File: src/rtl/pipe_pkg.sv
// rtl/pipe_pkg.sv - shared pipeline constants, PC-source encodings and fetch state type
package pipe_pkg;

  localparam logic [31:0] NOP_INST = 32'h0000_0013;

  localparam logic [1:0] PCSRC_SEQ  = 2'b00;
  localparam logic [1:0] PCSRC_BR   = 2'b01;
  localparam logic [1:0] PCSRC_JALR = 2'b10;

  localparam int IFID_W = 97;

  typedef enum logic [1:0] {
    F_IDLE,
    F_REQ,
    F_HOLD,
    F_DRAIN
  } fetch_state_t;

  typedef struct packed {
    logic [31:0] inst;
    logic [31:0] pc;
    logic [31:0] pc_plus4;
    logic        valid;
  } ifid_t;

endpackage

File: src/rtl/dffREC.sv
// rtl/dffREC.sv - register with enable and synchronous clear, async reset
module dffREC #(
  parameter int           W       = 1,
  parameter logic [W-1:0] RST_VAL = '0
) (
  input  logic         i_clk,
  input  logic         i_rst,
  input  logic         i_en,
  input  logic         i_clr,
  input  logic [W-1:0] i_d,
  output logic [W-1:0] o_q
);

  logic [W-1:0] r_q;

  // Clear reloads the reset value and overrides the enable.
  always_ff @(posedge i_clk or posedge i_rst) begin
    if (i_rst) begin
      r_q <= RST_VAL;
    end else if (i_clr) begin
      r_q <= RST_VAL;
    end else if (i_en) begin
      r_q <= i_d;
    end
  end

  assign o_q = r_q;

endmodule

File: src/rtl/fetch_stage.sv
// rtl/fetch_stage.sv - IF stage: PC, variable-latency imem req/ack fetch, redirect/stall/flush, IF/ID register
module fetch_stage #(
  parameter logic [31:0] RESET_PC = 32'h0000_0000,
  parameter logic [31:0] NOP_INST = pipe_pkg::NOP_INST
) (
  input  logic        clk,
  input  logic        reset_x,
  output logic        Fo_imemReq,
  output logic [31:0] Fo_imemAddr,
  input  logic        Fi_imemAck,
  input  logic [31:0] Fi_imemRdata,
  input  logic        Fi_stall,
  input  logic        Di_flush,
  input  logic [1:0]  Ei_PCSrc,
  input  logic [31:0] Ei_PCTarget,
  input  logic [31:0] Ei_ALUResult,
  output logic [31:0] Do_inst,
  output logic [31:0] Do_PC,
  output logic [31:0] Do_PCPlus4,
  output logic        Do_valid
);

  import pipe_pkg::*;

  localparam ifid_t IFID_BUBBLE = '{inst: NOP_INST, pc: 32'h0, pc_plus4: 32'h0, valid: 1'b0};

  fetch_state_t r_state;
  logic [31:0]  r_pc;
  logic         r_req;
  logic [31:0]  r_buf_inst;
  logic [31:0]  r_buf_pc;

  logic         w_redirect;
  logic [31:0]  w_target;
  logic [31:0]  w_pc_plus4;
  logic         w_fetch_ack;
  logic         w_ifid_en;
  ifid_t        w_ifid_d;
  ifid_t        w_ifid_q;

  assign w_redirect  = (Ei_PCSrc == PCSRC_BR) || (Ei_PCSrc == PCSRC_JALR);
  assign w_target    = ((Ei_PCSrc == PCSRC_JALR) ? Ei_ALUResult : Ei_PCTarget) & ~32'h3;
  assign w_pc_plus4  = r_pc + 32'd4;
  assign w_fetch_ack = (r_state == F_REQ) && Fi_imemAck;

  // A redirect always drops whatever is arriving or buffered this cycle.
  always_comb begin
    w_ifid_d = IFID_BUBBLE;
    if (!w_redirect) begin
      if (w_fetch_ack) begin
        w_ifid_d = '{inst: Fi_imemRdata, pc: r_pc, pc_plus4: w_pc_plus4, valid: 1'b1};
      end else if (r_state == F_HOLD) begin
        w_ifid_d = '{inst: r_buf_inst, pc: r_buf_pc, pc_plus4: r_buf_pc + 32'd4, valid: 1'b1};
      end
    end
  end

  assign w_ifid_en = ~Fi_stall | Di_flush;

  always_ff @(posedge clk or posedge reset_x) begin
    if (reset_x) begin
      r_state    <= F_IDLE;
      r_pc       <= RESET_PC & ~32'h3;
      r_req      <= 1'b0;
      r_buf_inst <= NOP_INST;
      r_buf_pc   <= 32'h0;
    end else begin
      case (r_state)
        F_IDLE: begin
          r_state <= F_REQ;
          r_req   <= 1'b1;
          if (w_redirect) r_pc <= w_target;
        end
        F_REQ: begin
          if (w_redirect) begin
            r_pc <= w_target;
            if (!Fi_imemAck) begin
              r_state <= F_DRAIN;
              r_req   <= 1'b0;
            end
          end else if (Fi_imemAck) begin
            r_pc <= w_pc_plus4;
            if (Fi_stall) begin
              r_buf_inst <= Fi_imemRdata;
              r_buf_pc   <= r_pc;
              r_state    <= F_HOLD;
              r_req      <= 1'b0;
            end
          end
        end
        F_HOLD: begin
          if (w_redirect) r_pc <= w_target;
          if (w_redirect || !Fi_stall) begin
            r_state <= F_REQ;
            r_req   <= 1'b1;
          end
        end
        F_DRAIN: begin
          // The killed response still has to arrive before a new request is issued.
          if (w_redirect) r_pc <= w_target;
          if (Fi_imemAck) begin
            r_state <= F_REQ;
            r_req   <= 1'b1;
          end
        end
        default: begin
          r_state <= F_IDLE;
          r_req   <= 1'b0;
        end
      endcase
    end
  end

  dffREC #(
    .W       (IFID_W),
    .RST_VAL (IFID_BUBBLE)
  ) u_ifid (
    .i_clk (clk),
    .i_rst (reset_x),
    .i_en  (w_ifid_en),
    .i_clr (Di_flush),
    .i_d   (w_ifid_d),
    .o_q   (w_ifid_q)
  );

  assign Fo_imemReq  = r_req;
  assign Fo_imemAddr = r_pc;
  assign Do_inst     = w_ifid_q.inst;
  assign Do_PC       = w_ifid_q.pc;
  assign Do_PCPlus4  = w_ifid_q.pc_plus4;
  assign Do_valid    = w_ifid_q.valid;

endmodule

File: config.mk
export PLATFORM = asap7
export DESIGN_NAME = fetch_stage
export DESIGN_NICKNAME = d
export VERILOG_FILES = /design/src/rtl/pipe_pkg.sv /design/src/rtl/dffREC.sv /design/src/rtl/fetch_stage.sv
export SDC_FILE = /design/constraint.sdc
export NUM_CORES = 1
export LEC_CHECK = 0
export BUFFER_PORTS_ARGS = -buffer_cell BUFx4_ASAP7_75t_R
export CAP_MARGIN = 15
export CELL_PAD_IN_SITES_DETAIL_PLACEMENT = 1
export CELL_PAD_IN_SITES_GLOBAL_PLACEMENT = 1
export CORE_UTILIZATION = 35
export CORNER = BC
export DETAILED_ROUTE_END_ITERATION = 8
export PLACE_DENSITY = 0.78
export SLEW_MARGIN = 20
export SYNTH_ARGS = -nofsm -noshare
export SYNTH_HDL_FRONTEND = slang
export SYNTH_SLANG_ARGS = --single-unit
export TNS_END_PERCENT = 5
File: constraint.sdc
# times in ps, capacitances in fF
create_clock -name clk -period 490 [get_ports clk]
set_input_delay 49 -clock clk [delete_from_list [all_inputs] [get_ports clk]]
set_output_delay 49 -clock clk [all_outputs]
set_load 1 [all_outputs]
==> results of run 1 <==
[cells by family after synthesis]
logic type | Yosys count | synth area share [%]
and+or+nand+nor | 172 | 10.17
xor gates and xnor gates | 36 | 3.766
other | 2 | 0.05706
DFF | 189 | 46.73
buffers and inverters | 279 | 10.21
AOI/OAI and AO/OA | 392 | 29.07
[where the power goes]
part	switching [mW]	total (mW)	internal (mW)
clock	0.232	0.487	0.254
combinational	0.492	1.06	0.569
sequential	0.214	0.926	0.712
total	0.938	2.47	1.54
[placed cells by master, fill, tap and decap left out, types with 8 or more instances in the layout]
cell	count
OA211x2_ASAP7_75t_R	11
BUFx3_ASAP7_75t_R	8
AO221x1_ASAP7_75t_R	19
AO21x1_ASAP7_75t_R	90
OR2x2_ASAP7_75t_R	12
AOI22x1_ASAP7_75t_R	15
BUFx10_ASAP7_75t_R	16
NAND2x1_ASAP7_75t_R	50
TIEHIx1_ASAP7_75t_R	189
OAI22x1_ASAP7_75t_R	30
OAI21x1_ASAP7_75t_R	22
XNOR2x2_ASAP7_75t_R	19
XOR2x2_ASAP7_75t_R	17
INVx1_ASAP7_75t_R	166
AO32x1_ASAP7_75t_R	120
OR4x1_ASAP7_75t_R	16
AND2x2_ASAP7_75t_R	10
BUFx4_ASAP7_75t_R	227
OA21x2_ASAP7_75t_R	71
OR3x1_ASAP7_75t_R	27
BUFx2_ASAP7_75t_R	32
DFFASRHQNx1_ASAP7_75t_R	189
AND3x1_ASAP7_75t_R	38
[cells in the mapped netlist, types with 5 or more instances]
| master | n | area share (%) |
|---|---|---|
| DFFASRHQNx1_ASAP7_75t_R | 189 | 47 |
| INVx1_ASAP7_75t_R | 167 | 4.8 |
| AO32x1_ASAP7_75t_R | 120 | 9.1 |
| BUFx2_ASAP7_75t_R | 107 | 5.1 |
| AO21x1_ASAP7_75t_R | 90 | 5.1 |
| OA21x2_ASAP7_75t_R | 71 | 4.7 |
| NAND2x1_ASAP7_75t_R | 52 | 3.0 |
| AND3x1_ASAP7_75t_R | 39 | 2.2 |
| OAI22x1_ASAP7_75t_R | 30 | 2.9 |
| OR3x1_ASAP7_75t_R | 27 | 1.5 |
| OAI21x1_ASAP7_75t_R | 22 | 1.7 |
| AO221x1_ASAP7_75t_R | 19 | 1.8 |
| XNOR2x2_ASAP7_75t_R | 19 | 2.0 |
| XOR2x2_ASAP7_75t_R | 17 | 1.8 |
| OR4x1_ASAP7_75t_R | 16 | 1.1 |
| AOI22x1_ASAP7_75t_R | 15 | 1.4 |
| OR2x2_ASAP7_75t_R | 12 | 0.68 |
| OA211x2_ASAP7_75t_R | 11 | 0.84 |
| AND2x2_ASAP7_75t_R | 10 | 0.57 |
| NOR2x1_ASAP7_75t_R | 7 | 0.40 |
| OR5x1_ASAP7_75t_R | 6 | 0.46 |
| AO222x2_ASAP7_75t_R | 5 | 0.57 |
| OA222x2_ASAP7_75t_R | 5 | 0.57 |
[registers in the layout, indices dropped and copies added, names as in the netlist]
name,flops
Fo_imemAddr,30
u_ifid.o_q,94
r_buf_pc,30
r_state,2
Fo_imemReq,1
r_buf_inst,32
[routing by layer]
metal  global-route usage (%)  up-vias  share of wire, %
M7                     0.1596        -              0.17
M6                          0        2             0.043
M5                      2.936        9               3.6
M4                      3.079      180                10
M3                      20.88      964                50
M2                      24.03     7078                36
M1                          -     4362                 -
[worst max-delay path, stage by stage (launching register included)]
cell                     delay, ps
DFFASRHQNx1_ASAP7_75t_R         62
OR5x1_ASAP7_75t_R               52
OR4x2_ASAP7_75t_R               46
OR4x2_ASAP7_75t_R               44
OR5x1_ASAP7_75t_R               38
XOR2x2_ASAP7_75t_R              26
AO222x2_ASAP7_75t_R             18
[path summary, 6_finish.rpt]
kind,end,cells after the start
worst max-delay path,u_ifid.o_q[32],6
worst min-delay path,r_buf_inst[20],2
worst max register to register,u_ifid.o_q[32],6
worst min register to register,u_ifid.o_q[69],1
max in group asynchronous,Fo_imemAddr[4],5
min in group asynchronous,u_ifid.o_q[59],3
[area by class of cell]
type	count	area [um2]
tie cells	191	8.354
repair buffers	270	26.93
clock buffers	22	4.257
flip-flops and latches	189	71.65
multi-input cells	600	66.06
well taps	154	4.491
inverters	167	7.348
fillers	2695	244.5
clock inverters	10	0.9185
[through the flow]
step           instances  util (%)
2_1_floorplan       1259         -
3_3_place_gp        1539     41.95
3_5_place_dp        1539     41.95
4_1_cts             1591     43.47
5_1_grt             1603     43.73
6_report            1603     43.73
==> flow_metrics.env, run 1 <==
export IMPL_outcome="complete, no violations"
export IMPL_die_y_um=22.93
export IMPL_drt_total_wl_um=4639
export IMPL_synth_seq_area_share_pct=46.73
export IMPL_avgSynthCellArea_um2=0.1433
export IMPL_wl_m3_um=2298
export IMPL_vdd_ir_drop_worst_v=0.003225
export IMPL_min_delay_path_class="input port to flip-flop"
export IMPL_worstSkewPairLatency_ps=66
export IMPL_grt_pass1_vias=11320
export IMPL_tritoncts_num_buffers=17
export IMPL_io_pins=233
export IMPL_final_hold_worst_slack_ps=4.763
export IMPL_placed_cell_area_um2=182.3
export IMPL_cts_post_setup_buffers_inserted=0
export IMPL_wl_m4_um=481
export IMPL_finalPower_mw=2.474
export IMPL_crit_required_ps=540
export IMPL_worst_clock_skew_ps=4.558
export IMPL_grt_use_total_pct=10.41
export IMPL_wire_per_inst_um=2.894
export IMPL_area_growth_syn_to_layout_pct=23.93
export IMPL_unique_masters_post_synth=32
export IMPL_worst_setup_path_startpoint="r_buf_pc[2]"
export IMPL_total_via_count_after_detailed_routing=12600
export IMPL_maximum_number_of_pins_on_one_net_before_global_route_repair=88
export IMPL_holdBufCountCts=20
export IMPL_post_synth_instance_area_um2=153.3
export IMPL_timing_final_crit_period_ps=307.8
export IMPL_die_outline_area_um2=525.8
export IMPL_route_antenna_remaining_nets=0
export IMPL_initial_utilization_pct=35.29
export IMPL_rr_startpoint="r_buf_pc[2]"
export IMPL_slew_viol_final=0
export IMPL_ys_seq_elements=189
export IMPL_worst_pin_slew_ps=235.4
export IMPL_rsz0062_at_grt="false"
export IMPL_ys_flop_type="DFFASRHQNx1_ASAP7_75t_R"
export IMPL_critPathKind="flip-flop to flip-flop"
export IMPL_post_cts_sizing_count=0
export IMPL_post_route_period_util_pct=62.81
export IMPL_post_route_cells_drive_above_1_share_pct=31.75
export IMPL_routabilityCongestion=0.5932
export IMPL_setup_ws_ps=182.2
export IMPL_max_freq_mhz=3249
export IMPL_clock_path_buffers=2
export IMPL_async_flop_share_pct=100.0
export IMPL_final_area_um2=190.0
export IMPL_wirelength_m2_um=1681
export IMPL_final_nets=1539
export IMPL_std_cell_rows=77
export IMPL_power_leakage_nw=95.02
export IMPL_clock_sinks=189
export IMPL_critical_path_max_fanout=7
export IMPL_dr_pass1_iters=6
export IMPL_initialDrtViolationCount=291
export IMPL_power_per_cell_area_nw_per_um2=13020
export IMPL_hold_path_startpoint="Fi_imemRdata[20]"
export IMPL_crit_arrival_ps=358
export IMPL_setup_reg_to_reg_worst_slack_ps=182
export IMPL_placement_io_buffers=226
export IMPL_crit_path_start_kind="flip-flop"
export IMPL_timing_max_slew_rel_slack_pct=26.45
export IMPL_setup_tns_final_ps=0
export IMPL_place_detailed_hpwl_um=3157
export IMPL_worstSetupEndpointType="flip-flop"
export IMPL_remaining_drc_errors=0
export IMPL_grt_first_pass_wirelength_um=6820
export IMPL_clock_tree_htree_level_count=4
export IMPL_core_area_um2=434.5
export IMPL_finalHoldViolations=0
export IMPL_fp_dieW_um=22.93
export IMPL_dp_slack_ps=142.9
export IMPL_yosysWarnings=1
export IMPL_clock_tree_root_cell="BUFx4_ASAP7_75t_R"
export IMPL_syn_inst=1070
export IMPL_maxCapViolations=0
export IMPL_antenna_cells_inserted=0
export IMPL_worst_setup_hold_path_clk_slew_ps=14
export IMPL_drt_vias_per_instance=7.857
export IMPL_grt_overflow_total=0
export IMPL_setup_viol_count_final=0
export IMPL_tritoncts="built"
Power figures use the tool's default switching activity.
==> run 2: changes to the inputs <==
ABC_AREA = 1   (was default)
PLACE_DENSITY = 0.75   (was 0.78)
clock period = 320 ps   (was 490 ps; I/O delays follow)
==> run 2 against run 1 <==
Compared with the run above: first-iteration DRC count decreased by 14%; wire length rose by 8.3%; cell count grew 20%; sequential cell count did not move; synthesized cell count up 24%; power grew 71%; clock power up 100%; worst setup slack worse by 120 ps; fmax is 19% higher.
==> flow_metrics.env, run 2 <==
export IMPL_outcome="complete, no violations"
export IMPL_post_route_period_util_pct=81.05
export IMPL_critical_path_cell_chain="INVx1, AND3x1, AND2x4, BUFx3, NOR2x1, AO21x1"
export IMPL_async_flop_share_pct=100.0
export IMPL_fin_cells=1930
export IMPL_drt_total_wl_um=5022
export IMPL_die_y_um=24.26
export IMPL_final_hold_worst_slack_ps=2.907
export IMPL_rsz0062_at_grt="false"
export IMPL_initialDrtViolationCount=250
export IMPL_clock_sinks=189
export IMPL_maxCapViolations=0
export IMPL_placement_io_buffers=226
export IMPL_clock_tree_htree_level_count=4
export IMPL_avgSynthCellArea_um2=0.1311
export IMPL_post_synth_instance_area_um2=173.4
export IMPL_dp_slack_ps=68.10
export IMPL_area_growth_syn_to_layout_pct=25.55
export IMPL_synthSimpleGateAreaFrac_pct=20.87
export IMPL_crit_arrival_ps=313
export IMPL_wirelength_m2_um=1825
export IMPL_final_nets=1856
export IMPL_vdd_ir_drop_worst_v=0.006732
export IMPL_wire_per_inst_um=2.602
export IMPL_synth_comb_area_leader="compound AO/OA/AOI/OAI gates"
export IMPL_wl_m3_um=2537
export IMPL_layout_cells_most_common="BUFx4_ASAP7_75t_R"
export IMPL_worstSetupEndpointType="flip-flop"
export IMPL_number_of_flip_flops_in_the_largest_register=94
export IMPL_max_stage_delay_ps=47
export IMPL_grt_pass1_vias=13300
export IMPL_io_pins=233
export IMPL_worst_clock_skew_ps=9.756
export IMPL_ys_seq_elements=189
export IMPL_wl_m4_um=456
export IMPL_highest_count_cells_in_the_layout_ignoring_fill_and_taps="BUFx4_ASAP7_75t_R, INVx1_ASAP7_75t_R, NOR2x1_ASAP7_75t_R"
export IMPL_place_detailed_hpwl_um=3664
export IMPL_post_cts_sizing_count=0
export IMPL_maximum_number_of_pins_on_one_net_before_global_route_repair=78
export IMPL_yosysWarnings=1
export IMPL_critical_path_slowest_cell="AND3x1_ASAP7_75t_R"
export IMPL_top_cells_by_area_in_the_synthesized_netlist="DFFASRHQNx1_ASAP7_75t_R, NOR2x1_ASAP7_75t_R, AO32x1_ASAP7_75t_R, NAND2x1_ASAP7_75t_R, AO21x1_ASAP7_75t_R"
export IMPL_finalHoldViolations=0
export IMPL_clock_tree_root_cell="BUFx8_ASAP7_75t_R"
export IMPL_antenna_cells_inserted=0
export IMPL_min_delay_path_class="input port to asynchronous set/reset pin"
export IMPL_synth_top_cell_by_area="DFFASRHQNx1_ASAP7_75t_R"
export IMPL_synth_most_common_cell="INVx1_ASAP7_75t_R"
export IMPL_core_area_um2=491.4
export IMPL_std_cell_rows=82
export IMPL_max_freq_mhz=3856
export IMPL_grt_overflow_total=0
export IMPL_setup_ws_ps=60.65
export IMPL_die_outline_area_um2=588.5
export IMPL_tritoncts_num_buffers=17
export IMPL_worstSkewPairLatency_ps=66
export IMPL_post_route_cells_drive_above_1_share_pct=24.58
export IMPL_drt_vias_per_instance=7.241
export IMPL_grt_first_pass_wirelength_um=7566
export IMPL_worst_pin_slew_ps=139.9
export IMPL_fp_dieW_um=24.26
export IMPL_initial_utilization_pct=35.29
export IMPL_grt_use_total_pct=10.41
export IMPL_synth_top_area_share_pct=41.31
export IMPL_dr_pass1_iters=4
export IMPL_synthAdderAreaFrac_pct=0
export IMPL_unique_masters_post_synth=34
export IMPL_placed_cell_area_um2=204.1
export IMPL_routabilityCongestion=0.5926
export IMPL_crit_required_ps=374
export IMPL_synth_seq_area_share_pct=41.31
export IMPL_numPlacedInstances=1819
export IMPL_netlist_top_cells_count="INVx1_ASAP7_75t_R, NOR2x1_ASAP7_75t_R, DFFASRHQNx1_ASAP7_75t_R"
export IMPL_synthXorXnorAreaFrac_pct=1.765
export IMPL_final_area_um2=217.7
export IMPL_power_leakage_nw=107.8
export IMPL_tritoncts="built"
export IMPL_setup_tns_final_ps=0
export IMPL_power_per_cell_area_nw_per_um2=19400
export IMPL_route_antenna_remaining_nets=0
export IMPL_timing_max_slew_rel_slack_pct=56.29
export IMPL_critPathKind="flip-flop to flip-flop"
export IMPL_remaining_drc_errors=0
export IMPL_crit_path_start_kind="flip-flop"
export IMPL_ys_flop_type="DFFASRHQNx1_ASAP7_75t_R"
export IMPL_total_via_count_after_detailed_routing=13980
export IMPL_syn_inst=1323
export IMPL_compound_gate_fraction_of_synth_area_pct=25.86
export IMPL_slew_viol_final=0
export IMPL_setup_viol_count_final=0
export IMPL_critical_path_max_fanout=39
export IMPL_clock_path_buffers=2
export IMPL_worst_setup_hold_path_clk_slew_ps=13
export IMPL_timing_final_crit_period_ps=259.3
[run 2: repair_timing]
action                                 CTS  global route
setup buffers                            0             0
endpoints found under the hold margin  114             0
hold buffers                            79             0
[run 2: cell type report]
cell class / count / area (um2)
fill: 3167 / 273.6
timing repair buffer: 328 / 31.48
tie: 191 / 8.354
clock buffer: 21 / 6.182
inverter: 211 / 9.375
tap: 164 / 4.782
clock inverter: 11 / 1.735
sequential: 189 / 71.65
multi-input combinational: 815 / 84.18
[run 2: kinds of logic (layout without fill, tap and decap cells)]
| group | Yosys count | in the layout |
|---|---|---|
| AOI/OAI and AO/OA | 406 | 406 |
| and+or+nand+nor | 390 | 390 |
| buffers and inverters | 317 | 571 |
| other | 2 | 191 |
| DFF | 189 | 189 |
| xor gates and xnor gates | 19 | 19 |
[run 2: per-stage QoR]
step,util (%),power (mW)
finish,44.31,4.224
CTS,44.31,4.239
detailed placement,41.53,3.221
floorplan,-,2.838
global placement,41.53,3.195
global route,44.31,4.370
[run 2: routing by layer]
layer  vias to the layer above  global-route usage [%]  share of wire [%]
M1                        5045                       -                  -
M2                        7908                   23.09                 36
M3                         834                   21.40                 51
M4                         185                   3.044                9.1
M5                           2                   3.336                4.0
M6                           2                       0                  0
M7                           -                       0                  0
[run 2: critical path, delay by kind of cell (launching register included)]
kind                   cells  cell delay, ps
AO/OA/AOI/OAI              1              18
buffers and inverters      2              55
flip-flops                 1              45
AND/OR/NAND/NOR            3              96
[run 2: where the power goes]
| group | total (mW) | leakage, nW | internal [mW] | switching [mW] |
|---|---|---|---|---|
| Sequential | 1.43 | 20.5 | 1.07 | 0.362 |
| Clock | 0.994 | 7.08 | 0.582 | 0.412 |
| Combinational | 1.80 | 80.2 | 0.811 | 0.985 |
| Total | 4.22 | 108 | 2.46 | 1.76 |
[run 2: path summary, 6_finish.rpt]
path,start,end,slack [ps],cells past startpoint
max,r_state[0],r_buf_pc[15],61,6
min,reset_x,r_buf_inst[6],3,3
max reg2reg,r_state[0],r_buf_pc[15],61,6
min reg2reg,u_ifid.o_q[11],u_ifid.o_q[11],39,1
max in group asynchronous,reset_x,u_ifid.o_q[39],206,4
min in group clk,Ei_ALUResult[11],Fo_imemAddr[11],5,4
